File: src/rtl/if_prefetch_unit.sv
// if_prefetch_unit: instruction-fetch stage with a prefetch queue.
// The stage issues one aligned fetch per cycle to a 1-cycle-latency
// instruction memory. Each returned word is buffered with its PC, and the
// head of the queue goes to decode over a valid/ready handshake.
// A branch or exception redirect flushes the queue and drops the response
// that is still in flight.
// Optional feature macro: FETCH_STATS_EN adds the stall and flush counters.
module if_prefetch_unit #(
  parameter int ADDR_W = 32,
  parameter int DATA_W = 32,
  parameter int DEPTH = 4,
  parameter logic [ADDR_W-1:0] RESET_PC = 32'h0000_0000,
  parameter logic [ADDR_W-1:0] EXC_VECTOR = 32'h8000_0180
) (
  input  logic              clk,
  input  logic              rst,
  output logic              imem_req,
  output logic [ADDR_W-1:0] imem_addr,
  input  logic [DATA_W-1:0] imem_rdata,
  input  logic              br,
  input  logic [ADDR_W-1:0] br_target,
  input  logic              except,
  output logic              id_valid,
  input  logic              id_ready,
  output logic [DATA_W-1:0] id_inst,
  output logic [ADDR_W-1:0] id_pc,
  output logic [ADDR_W-1:0] id_pc_plus4
`ifdef FETCH_STATS_EN
  ,
  output logic [31:0]       stat_stall_cnt,
  output logic [31:0]       stat_flush_cnt
`endif
);

  localparam int PTR_W = (DEPTH > 1) ? $clog2(DEPTH) : 1;
  localparam int CNT_W = $clog2(DEPTH + 1);

  logic [ADDR_W-1:0] pc_q;
  logic [ADDR_W-1:0] inflight_pc;
  logic [ADDR_W-1:0] target;
  logic              inflight;
  logic [CNT_W-1:0]  count;
  logic [PTR_W-1:0]  rd_ptr;
  logic [PTR_W-1:0]  wr_ptr;
  logic [DATA_W-1:0] inst_mem [DEPTH];
  logic [ADDR_W-1:0] pc_mem [DEPTH];
  logic              redirect;
  logic              room;
  logic              enq;
  logic              deq;

  // Advance a queue pointer. The wrap is explicit so that DEPTH does not
  // have to be a power of two.
  function automatic logic [PTR_W-1:0] ptr_inc(input logic [PTR_W-1:0] p);
    return (p == PTR_W'(DEPTH - 1)) ? '0 : p + 1'b1;
  endfunction

  // Redirect select: an exception outranks a branch, and the target is word-aligned.
  always_comb begin
    redirect = except | br;
    target = except ? EXC_VECTOR : br_target;
    target[1:0] = 2'b00;
  end

  // Issue decision. A fetch goes out only if its response is sure to have a
  // queue slot, which keeps count + inflight within DEPTH.
  always_comb begin
    room = ({1'b0, count} + (CNT_W + 1)'(inflight)) < (CNT_W + 1)'(DEPTH);
    imem_req = !rst & (redirect | room);
    imem_addr = redirect ? target : pc_q;
    enq = inflight & !redirect;
    deq = id_valid & id_ready;
  end

  // PC, in-flight tracking, and queue pointer/count update.
  always_ff @(posedge clk or posedge rst) begin
    if (rst) begin
      pc_q <= RESET_PC;
      inflight <= 1'b0;
      inflight_pc <= '0;
      count <= '0;
      rd_ptr <= '0;
      wr_ptr <= '0;
    end else begin
      inflight <= imem_req;
      if (imem_req) begin
        pc_q <= imem_addr + ADDR_W'(4);
        inflight_pc <= imem_addr;
      end
      if (redirect) begin
        count <= '0;
        rd_ptr <= '0;
        wr_ptr <= '0;
      end else begin
        if (enq) wr_ptr <= ptr_inc(wr_ptr);
        if (deq) rd_ptr <= ptr_inc(rd_ptr);
        count <= count + CNT_W'(enq) - CNT_W'(deq);
      end
    end
  end

  // Queue storage. It needs no reset because the outputs are qualified by count.
  always_ff @(posedge clk) begin
    if (enq) begin
      inst_mem[wr_ptr] <= imem_rdata;
      pc_mem[wr_ptr] <= inflight_pc;
    end
  end

  // Head presentation. The outputs read zero while the queue is empty.
  always_comb begin
    id_valid = (count != '0);
    id_inst = id_valid ? inst_mem[rd_ptr] : '0;
    id_pc = id_valid ? pc_mem[rd_ptr] : '0;
    id_pc_plus4 = id_valid ? pc_mem[rd_ptr] + ADDR_W'(4) : '0;
  end

`ifdef FETCH_STATS_EN
  logic flush_hit;

  // A flush counts only when a redirect throws away real work: a buffered
  // entry that is not being accepted this cycle, or the in-flight response.
  always_comb begin
    flush_hit = redirect & (inflight | (count != CNT_W'(deq)));
  end

  // Saturating statistics counters.
  always_ff @(posedge clk or posedge rst) begin
    if (rst) begin
      stat_stall_cnt <= '0;
      stat_flush_cnt <= '0;
    end else begin
      if (id_valid && !id_ready && stat_stall_cnt != '1)
        stat_stall_cnt <= stat_stall_cnt + 32'd1;
      if (flush_hit && stat_flush_cnt != '1)
        stat_flush_cnt <= stat_flush_cnt + 32'd1;
    end
  end
`endif

endmodule

File: config.mk
export PLATFORM = ihp-sg13g2
export DESIGN_NAME = if_prefetch_unit
export DESIGN_NICKNAME = d
export VERILOG_FILES = /design/src/rtl/if_prefetch_unit.sv
export SDC_FILE = /design/constraint.sdc
export NUM_CORES = 1
export LEC_CHECK = 0
export ABC_AREA = 0
export BUFFER_PORTS_ARGS = -buffer_cell sg13g2_buf_2
export CAP_MARGIN = 20
export CELL_PAD_IN_SITES_DETAIL_PLACEMENT = 0
export CELL_PAD_IN_SITES_GLOBAL_PLACEMENT = 1
export CORE_MARGIN = 35
export CORE_UTILIZATION = 49
export DETAILED_ROUTE_END_ITERATION = 10
export PLACE_DENSITY_LB_ADDON = 0.1
export RECOVER_POWER = 25
export SYNTH_ARGS = -nofsm -noshare
export SYNTH_HDL_FRONTEND = slang
export SYNTH_SLANG_ARGS = --single-unit
File: constraint.sdc
create_clock -name clk -period 3.47 [get_ports clk]
set_input_delay 0.694 -clock clk [delete_from_list [all_inputs] [get_ports clk]]
set_output_delay 0.694 -clock clk [all_outputs]
set_load 0.01 [all_outputs]
==> results.toml, run 1 <==
[status]
status = "completed"

[placement]
dp.cells = 1736
hpwl_microns = 45400
routabilityCongestion = 0.538
post_dp_cell_area_sq_mm = 0.0327
numPortBuffers = 196

[setup_path]
crit_type = "flop to output port"
cpMostUsedCell = "nand4_1"
cpMaxStageDelayCell = "dfrbpq_1"
cp_max_fo = 8
start_kind = "flop"
critPathMaxStageDelay_ns = 0.31
end_kind = "output port"
arrival_ns = 2.51
critPathRequiredTime_ns = 2.78
path_cells = "buf_4, mux4_1, nand4_1, buf_1, nor4_1, nand4_1, or3_1, a21oi_2, buf_2"

[sta]
rsz0062_at_grt = "false"
period_minus_slack_ns = 3.20
finalHoldViolCount = 0
slew_headroom_pct = 78.7
fin_skew_ns = 0.00897
maxSlewViolCount = 0
drv_fanout = 0
max_freq_mhz = 312
timing.hold.ws_ns = 0.284
worst_slew_pin_slew_ns = 0.535
final.setup.tns_ns = 0
setup-violations-final = 0
period_share_pct = 92.3

[finish]
final_cells = 1794
diodes = 0
drive_gt1_share_pct = 14.5
area_growth_pct = 21.4
fin_area_sq_mm = 0.0351
fin_nets = 1857

[clocking]
cts-hold-fix-buffers = 0
cts_tree = "done"
clk_path_buf_depth = 3
clock_sinks = 326
h-tree-depth = 3
clock_latency_ns = 0.32
path_clk_slew_ns = 0.03
root_buffer = "buf_8"
cts_buffers = 50

[drt]
wl_metal4_microns = 775
wl_metal3_microns = 25700
vias = 10525
metal2_length_microns = 31000
ant_nets = 0
wirelength_microns = 57400
viasPerCell = 5.87
route.detailed.drc = 0
dr.first_iter.drc_count = 432
drtPass1Iterations = 4
wl_per_cell_microns = 32.0

[logic_synthesis]
syn_area_sq_mm = 0.0289
yosysWarnings = 1
synth_cell_types = 34
avgSynthCellArea_sq_um = 23.1
synth_ff_type = "dfrbpq_1"
synth_top_area_cell = "dfrbpq_1"
yosysSeqAreaShare_pct = 55.2
synth_area_leaders = "dfrbpq_1 55%, mux2_1 18%, mux4_1 8.4%, and2_1 2.4%, nand2_1 2.1%"
synth_common_cells = "326 x dfrbpq_1, 283 x mux2_1, 83 x nand2_1"
ys_seq_elements = 326
synth.most_common_cell = "dfrbpq_1"
syn_inst = 1250
yosysTopAreaCellShare_pct = 55.2

[floorplan]
initial_core_util_pct = 50.0
row_count = 63
tap_cells = 0
io_pins = 199
dieHeight_microns = 313
die_x_microns = 313
dieArea_sq_mm = 0.0979
core_region_area_sq_mm = 0.0578

[power]
leakagePower_nw = 1660
ir_drop_mv = 5.11
pwr_density_cell_mw_per_mm2 = 280

[grt]
grt_pass1_wl_microns = 85000
grtUsageTotal_pct = 7.46
grt_pass1_vias = 11434
antenna_found_initial = 0
grt_max_degree = 9
overflow = 0

[job]
drv_cap = 0

[hold_path]
hp-class = "flop to flop"
worst max-delay path, delay by kind of cell, from the launching register on:
family	cells	cell delay [ns]
buffers and inverters	3	0.52
muxes	1	0.31
and+or+nand+nor	4	0.95
DFF	1	0.31
AOI/OAI and AO/OA	1	0.08
report_power, final:
part | internal (mW) | switching (mW)
clock network | 2.19 | 1.11
registers | 5.58 | 0.141
logic | 0.441 | 0.371
total | 8.22 | 1.62
through the flow:
stage	util (%)	total power, mW	setup slack (ns)
2_1_floorplan	-	6.30	0.478
3_3_place_gp	56.5	6.57	0.541
3_5_place_dp	56.5	6.58	0.562
4_1_cts	60.7	9.88	0.198
5_1_grt	60.7	10.1	0.00784
6_report	60.7	9.83	0.267
logic make-up after synthesis:
group                  after synthesis  share of synthesized area [%]
buffers and inverters              113                           3.19
XOR/XNOR                            51                           2.56
other                                1                         0.0251
AND/OR/NAND/NOR                    326                           9.90
flip-flops                         326                           55.2
multiplexers                       347                           26.2
AO/OA/AOI/OAI                       86                           2.90
worst paths after layout:
check                                from               to  slack (ns)  cells after the start
worst max-delay path            rd_ptr[0]  id_pc_plus4[31]        0.27                      9
max in group asynchronous             rst   inflight_pc[3]        1.75                      6
worst min register to register   pc_q[27]         pc_q[27]        0.28                      2
worst min-delay path             pc_q[27]         pc_q[27]        0.28                      2
min in group asynchronous             rst          pc_q[0]        0.77                      2
worst max register to register    pc_q[2]         pc_q[21]        1.39                      8
routing by layer:
metal	vias to the layer above	share of wire (%)	GRT usage, %
Metal5	-	0	0
Metal4	0	1.3	0
Metal2	4844	54	18.3
Metal3	85	45	12.2
Metal1	5596	-	-
repair_timing:
item,in CTS,in global routing
resized for setup,0,1
setup endpoints to repair,0,1
setup buffers,0,0
sequential cells by signal, indices dropped and copies added (netlist names):
signal	flops
inst_mem	128
pc_mem	128
pc_q	32
inflight_pc	30
count	3
rd_ptr	2
wr_ptr	2
inflight	1
layout by cell type, fill, tap and decap left out, drive strengths merged:
master  instances
a22oi           1
o21ai          47
or3             3
xor2           23
and4            3
mux4           64
nand2          83
tiehi         256
and2           76
inv            19
or2             2
dfrbpq        326
nor3           16
nand3b          7
nor2           47
nand3          27
nand2b         19
xnor2          28
a21oi          26
a221oi          4
buf           383
a21o            8
mux2          283
and3            3
nor4           14
nor2b           7
nand4          19
cell type report:
| type | instances | area (sq um) |
|---|---|---|
| fill | 2834 | 22700 |
| sequential | 326 | 16000 |
| multi-input combinational | 810 | 12000 |
| timing repair buffer | 326 | 2740 |
| clock buffer | 57 | 2390 |
| tie | 256 | 1860 |
| inverter | 18 | 98.0 |
| clock inverter | 1 | 7.26 |
(Power assumes the default switching activity.)
==> run 2, diff against run 1 <==
--- a/config.mk
+++ b/config.mk
@@ -6,13 +6,13 @@
 export NUM_CORES = 1
 export LEC_CHECK = 0
 export ABC_AREA = 0
-export BUFFER_PORTS_ARGS = -buffer_cell sg13g2_buf_2
 export CAP_MARGIN = 20
 export CELL_PAD_IN_SITES_DETAIL_PLACEMENT = 0
 export CELL_PAD_IN_SITES_GLOBAL_PLACEMENT = 1
 export CORE_MARGIN = 35
-export CORE_UTILIZATION = 49
+export CORE_UTILIZATION = 53
 export DETAILED_ROUTE_END_ITERATION = 10
+export DONT_BUFFER_PORTS = 1
 export PLACE_DENSITY_LB_ADDON = 0.1
 export RECOVER_POWER = 25
 export SYNTH_ARGS = -nofsm -noshare
==> run 2 against run 1 <==
Compared with the run above:
- die area down 5.9%
- first-iteration DRC count is 8.3% higher
- global-route usage grew 0.30 points
- cell area down 5.1%
- cell count is 11% lower
- setup slack barely moved
- via count shrank 5.5%
- critical path depth is the same
- maximum frequency about the same
==> results.toml, run 2 (synthesis gave the netlist of run 1 again) <==
[setup_path]
cpMaxStageDelayCell = "dfrbpq_1"
arrival_ns = 2.51
end_kind = "output port"
crit_cells = 9
cp_max_fo = 8
cp_num_buf_inv = 3
critPathTopFamily = "simple AND/OR/NAND/NOR gates"
crit_type = "flop to output port"
r2r_cells = 8
reg2reg_setup_slack_ns = 1.42
critPathRequiredTime_ns = 2.78
path_cells = "buf_4, buf_2, mux4_1, nand4_1, nor3_2, buf_8, nand4_1, or3_1, a21oi_2"
cpMostUsedCell = "nand4_1"
critPathMaxStageDelay_ns = 0.36
start_kind = "flop"

[floorplan]
die_x_microns = 304
row_count = 61
core_region_area_sq_mm = 0.0538
io_pins = 199
dieHeight_microns = 304
initial_core_util_pct = 53.8
tap_cells = 0
dieArea_sq_mm = 0.0922

[power]
ir_drop_mv = 2.94
leakagePower_nw = 1500
pwr_density_cell_mw_per_mm2 = 292

[clocking]
h-tree-depth = 3
cts_tree = "done"
cts_buffers = 50
clock_sinks = 326
path_clk_slew_ns = 0.03
root_buffer = "buf_8"
clk_path_buf_depth = 3
clock_latency_ns = 0.32
cts-hold-fix-buffers = 0

[drt]
vias = 9949
wirelength_microns = 56200
drtPass1Iterations = 4
wl_per_cell_microns = 35.3
route.detailed.drc = 0
dr.first_iter.drc_count = 468
viasPerCell = 6.25
ant_nets = 0

[finish]
final_cells = 1591
fin_nets = 1654
diodes = 0
area_growth_pct = 15.1
final_common_cell = "dfrbpq_1"
top_regs = "inst_mem: 128 flops, pc_mem: 128 flops, pc_q: 32 flops"
drive_gt1_share_pct = 4.84
mostFrequentLayoutCells = "326 x dfrbpq_1, 283 x mux2_1, 256 x tiehi, 109 x buf_1, 83 x nand2_1"
fillers = 2542

[sta]
rsz0062_at_grt = "false"
worst_slew_pin_slew_ns = 0.535
fin_skew_ns = 0.00570
slew_headroom_pct = 78.7
setup-violations-final = 0
finalHoldViolCount = 0
maxSlewViolCount = 0
drv_fanout = 0
period_minus_slack_ns = 3.20
max_freq_mhz = 312
final.setup.tns_ns = 0
period_share_pct = 92.3

[grt]
grtUsageTotal_pct = 7.76
grt_max_degree = 65
grt_pass1_vias = 10569
antenna_found_initial = 0
overflow = 0
grt_pass1_wl_microns = 83200

[hold_path]
worstHoldPathCells = 2
hp-class = "flop to flop"

[placement]
routabilityCongestion = 0.542
hpwl_microns = 44300
dp.cells = 1529
numPortBuffers = 0

[status]
status = "completed"

[job]
drv_cap = 0
==> run 2: cell count changes in the layout (fill, tap and decap cells not counted) <==
cell and change:
nor2_1 -1, nor2_2 +1, buf_4 -1, buf_8 +1, buf_1 -19, buf_2 -184
==> run 2: per-layer routing <==
metal / part of all wire [%] / routed length (microns) / up-vias / global-route usage, %
Metal1: - / - / 5198 / -
Metal2: 54 / 30300 / 4615 / 19.1
Metal3: 45 / 25200 / 134 / 12.6
Metal4: 1.2 / 649 / 2 / 0
Metal5: 0.025 / 14 / - / 0
==> run 2: layout make-up <==
cell class                 count  area (sq um)  area share [%]
multi-input combinational    810         12000            36.1
sequential                   326         16000            48.0
inverter                      18          98.0           0.294
clock buffer                  57          2390            7.18
timing repair buffer         123           943            2.83
clock inverter                 1          7.26          0.0218
tie                          256          1860            5.58
==> run 2: tightest hold or removal path: stages (launching register included) <==
cell      delay (ns)
dfrbpq_1        0.17
nand2_1         0.03
o21ai_1         0.04
==> run 2: timing repair <==
action | in CTS | in global routing
gates resized for setup | 1 | 2
setup endpoints to repair | 2 | 10
setup buffers | 0 | 4
pin swaps | 0 | 3
==> run 2: worst paths after layout <==
path,from,end
worst max-delay path,rd_ptr[0],id_pc_plus4[31]
worst min-delay path,pc_q[4],pc_q[4]
worst max register to register,pc_q[2],pc_q[22]
worst min register to register,pc_q[4],pc_q[4]
max in group asynchronous,rst,pc_q[29]
min in group asynchronous,rst,inflight_pc[19]
==> run 2: power breakdown <==
group,switching [mW],total [mW],internal [mW]
sequential,0.143,5.73,5.58
combinational,0.331,0.714,0.383
clock,1.10,3.30,2.19
==> run 2: per-stage QoR <==
| stage | total power, mW | hold slack (ns) | utilization (%) | setup slack (ns) | area (sq um) |
|---|---|---|---|---|---|
| floorplan | 6.30 | 0.262 | - | 0.478 | 30800 |
| global placement | 6.47 | 0.271 | 57.3 | 0.325 | 30800 |
| detailed placement | 6.49 | 0.277 | 57.3 | 0.276 | 30800 |
| CTS | 9.78 | 0.285 | 61.8 | 0.0462 | 33200 |
| global route | 9.99 | 0.295 | 61.9 | 0.0491 | 33300 |
| finish | 9.74 | 0.283 | 61.9 | 0.267 | 33300 |
==> run 3, diff against run 2 <==
--- a/config.mk
+++ b/config.mk
@@ -10,7 +10,8 @@
 export CELL_PAD_IN_SITES_DETAIL_PLACEMENT = 0
 export CELL_PAD_IN_SITES_GLOBAL_PLACEMENT = 1
 export CORE_MARGIN = 35
-export CORE_UTILIZATION = 53
+export CORE_UTILIZATION = 54
+export CTS_BUF_LIST = sg13g2_buf_2 sg13g2_buf_4 sg13g2_buf_8
 export DETAILED_ROUTE_END_ITERATION = 10
 export DONT_BUFFER_PORTS = 1
 export PLACE_DENSITY_LB_ADDON = 0.1
==> run 3 against run 2 <==
Compared with the run above:
- combinational power down 0.8%
- setup slack worse by 0.049 ns
- highest routed layer is now Metal4
- core utilization down 0.58 points
- maximum frequency down 1.5%
- cell count down 0.38%
- hold slack better by 0.0011 ns
- clock power down 35%
- non-clock buffer count down 6
- clock-buffer cell count unchanged
- via count down 0.70%
- critical endpoint is now id_pc_plus4[23]
==> results.toml, run 3 (synthesis gave the netlist of run 1 again) <==
[floorplan]
dieHeight_microns = 301
row_count = 60
tap_cells = 0
die_x_microns = 301
io_pins = 199
core_region_area_sq_mm = 0.0525
dieArea_sq_mm = 0.0908
initial_core_util_pct = 55.1

[power]
total_power_mw = 8.56
ir_drop_mv = 5.66
p_clk_share_pct = 24.9
pwr_density_cell_mw_per_mm2 = 266
switching_share_pct = 16.3
pwr-share-comb_pct = 8.3
p_switching_mw = 1.39
leakagePower_nw = 1460
p_int_mw = 7.17
power_frac_seq_pct = 66.8

[sta]
period_share_pct = 93.7
maxSlewViolCount = 0
slew_headroom_pct = 77.2
setup-violations-final = 0
final.setup.tns_ns = 0
drv_fanout = 0
max_freq_mhz = 308
fin_skew_ns = 0.00564
rsz0062_at_grt = "false"
finalHoldViolCount = 0
period_minus_slack_ns = 3.25
worst_slew_pin_slew_ns = 0.571
timing.hold.ws_ns = 0.284

[setup_path]
critPathMaxStageDelay_ns = 0.47
cpMaxStageDelayCell = "nor2_1"
path_cells = "buf_2, mux4_1, nand2_1, nor2_1, nand3_1, or3_1, a21oi_1"
cp_max_fo = 8
start_kind = "flop"
crit_type = "flop to output port"
reg2reg_setup_slack_ns = 1.50
critPathRequiredTime_ns = 2.78
arrival_ns = 2.56
end_kind = "output port"

[grt]
grt_max_degree = 65
antenna_found_initial = 0
overflow = 0
grt_pass1_wl_microns = 82000
grtUsageTotal_pct = 7.86
grt_pass1_vias = 10609

[finish]
drive_gt1_share_pct = 4.48
fillers = 2493
final_common_cell = "dfrbpq_1"
fin_nets = 1648
fin_area_sq_mm = 0.0322
top_regs = "inst_mem: 128 flops, pc_mem: 128 flops, pc_q: 32 flops"
mostFrequentLayoutCells = "326 x dfrbpq_1, 283 x mux2_1, 256 x tiehi, 107 x buf_1, 83 x nand2_1"
area_growth_pct = 11.3
diodes = 0

[clocking]
cts_buffers = 50
cts_tree = "done"
path_clk_slew_ns = 0.03
cts-hold-fix-buffers = 0
clock_sinks = 326
root_buffer = "buf_8"
clk_path_buf_depth = 3
clock_latency_ns = 0.29
h-tree-depth = 3

[placement]
hpwl_microns = 44400
post_dp_cell_area_sq_mm = 0.0308
routabilityCongestion = 0.553
numPortBuffers = 0

[drt]
wirelength_microns = 55600
vias = 9879
viasPerCell = 6.23
wl_per_cell_microns = 35.1
ant_nets = 0
route.detailed.drc = 0
dr.first_iter.drc_count = 376
drtPass1Iterations = 4

[status]
status = "completed"

[job]
drv_cap = 0

[hold_path]
hp-class = "flop to flop"
[run 3: cell types whose count changed in the layout (fill, tap and decap cells not counted), sizes merged]
cell,delta
buf,-6
[run 3: metal layers]
| metal | routed length, microns | share of wire (%) | track usage, % | vias up |
|---|---|---|---|---|
| Metal5 | 0 | 0 | 0 | - |
| Metal2 | 29500 | 53 | 18.7 | 4593 |
| Metal1 | - | - | - | 5180 |
| Metal4 | 707 | 1.3 | 0.122 | 0 |
| Metal3 | 25400 | 46 | 13.1 | 106 |
[run 3: critical path: cells and delay by family, from the launching register on]
kind | cells | cell delay (ns)
compound gates | 1 | 0.15
flops | 1 | 0.37
simple gates | 4 | 1.19
buf+inv | 1 | 0.30
mux | 1 | 0.25
[run 3: path summary, 6_finish.rpt]
check	endpoint	depth (start not counted)	startpoint
max reg2reg	pc_q[30]	7	pc_q[2]
min	pc_mem[3][30]	2	pc_mem[3][30]
max	id_pc_plus4[23]	7	rd_ptr[0]
min reg2reg	pc_mem[3][30]	2	pc_mem[3][30]
max in group asynchronous	pc_q[15]	5	rst
min in group asynchronous	inflight_pc[26]	2	rst
[run 3: repair_timing]
item | in CTS | in global routing
resized for setup | 0 | 1
setup buffers | 0 | 2
endpoints found under the setup margin | 0 | 8
[run 3: stage by stage]
step / setup slack [ns] / util (%) / cells
final: 0.218 / 61.3 / 1585
after global routing: 0.0327 / 61.3 / 1585
after CTS: 0.0426 / 61.3 / 1583
after detailed placement: 0.374 / 58.7 / 1525
after global placement: 0.419 / 58.7 / 1525
after floorplan: 0.478 / - / 1505
[run 3: area by class of cell]
type / instances / area (sq um) / area share, %
flip-flops and latches: 326 / 16000 / 49.6
multi-input cells: 810 / 12000 / 37.3
tie cells: 256 / 1860 / 5.77
clock buffers: 57 / 1340 / 4.18
repair buffers: 117 / 884 / 2.75
inverters: 18 / 98.0 / 0.304
clock inverters: 1 / 7.26 / 0.0226
[run 3: power groups by stage]
stage / Clock [mW] / Combinational (mW) / Sequential (mW)
after global placement: 0 / 0.697 / 5.77
after global routing: 2.29 / 0.781 / 5.75
after CTS: 2.17 / 0.715 / 5.72
after floorplan: 0 / 0.587 / 5.71
final: 2.13 / 0.708 / 5.72
after detailed placement: 0 / 0.711 / 5.77
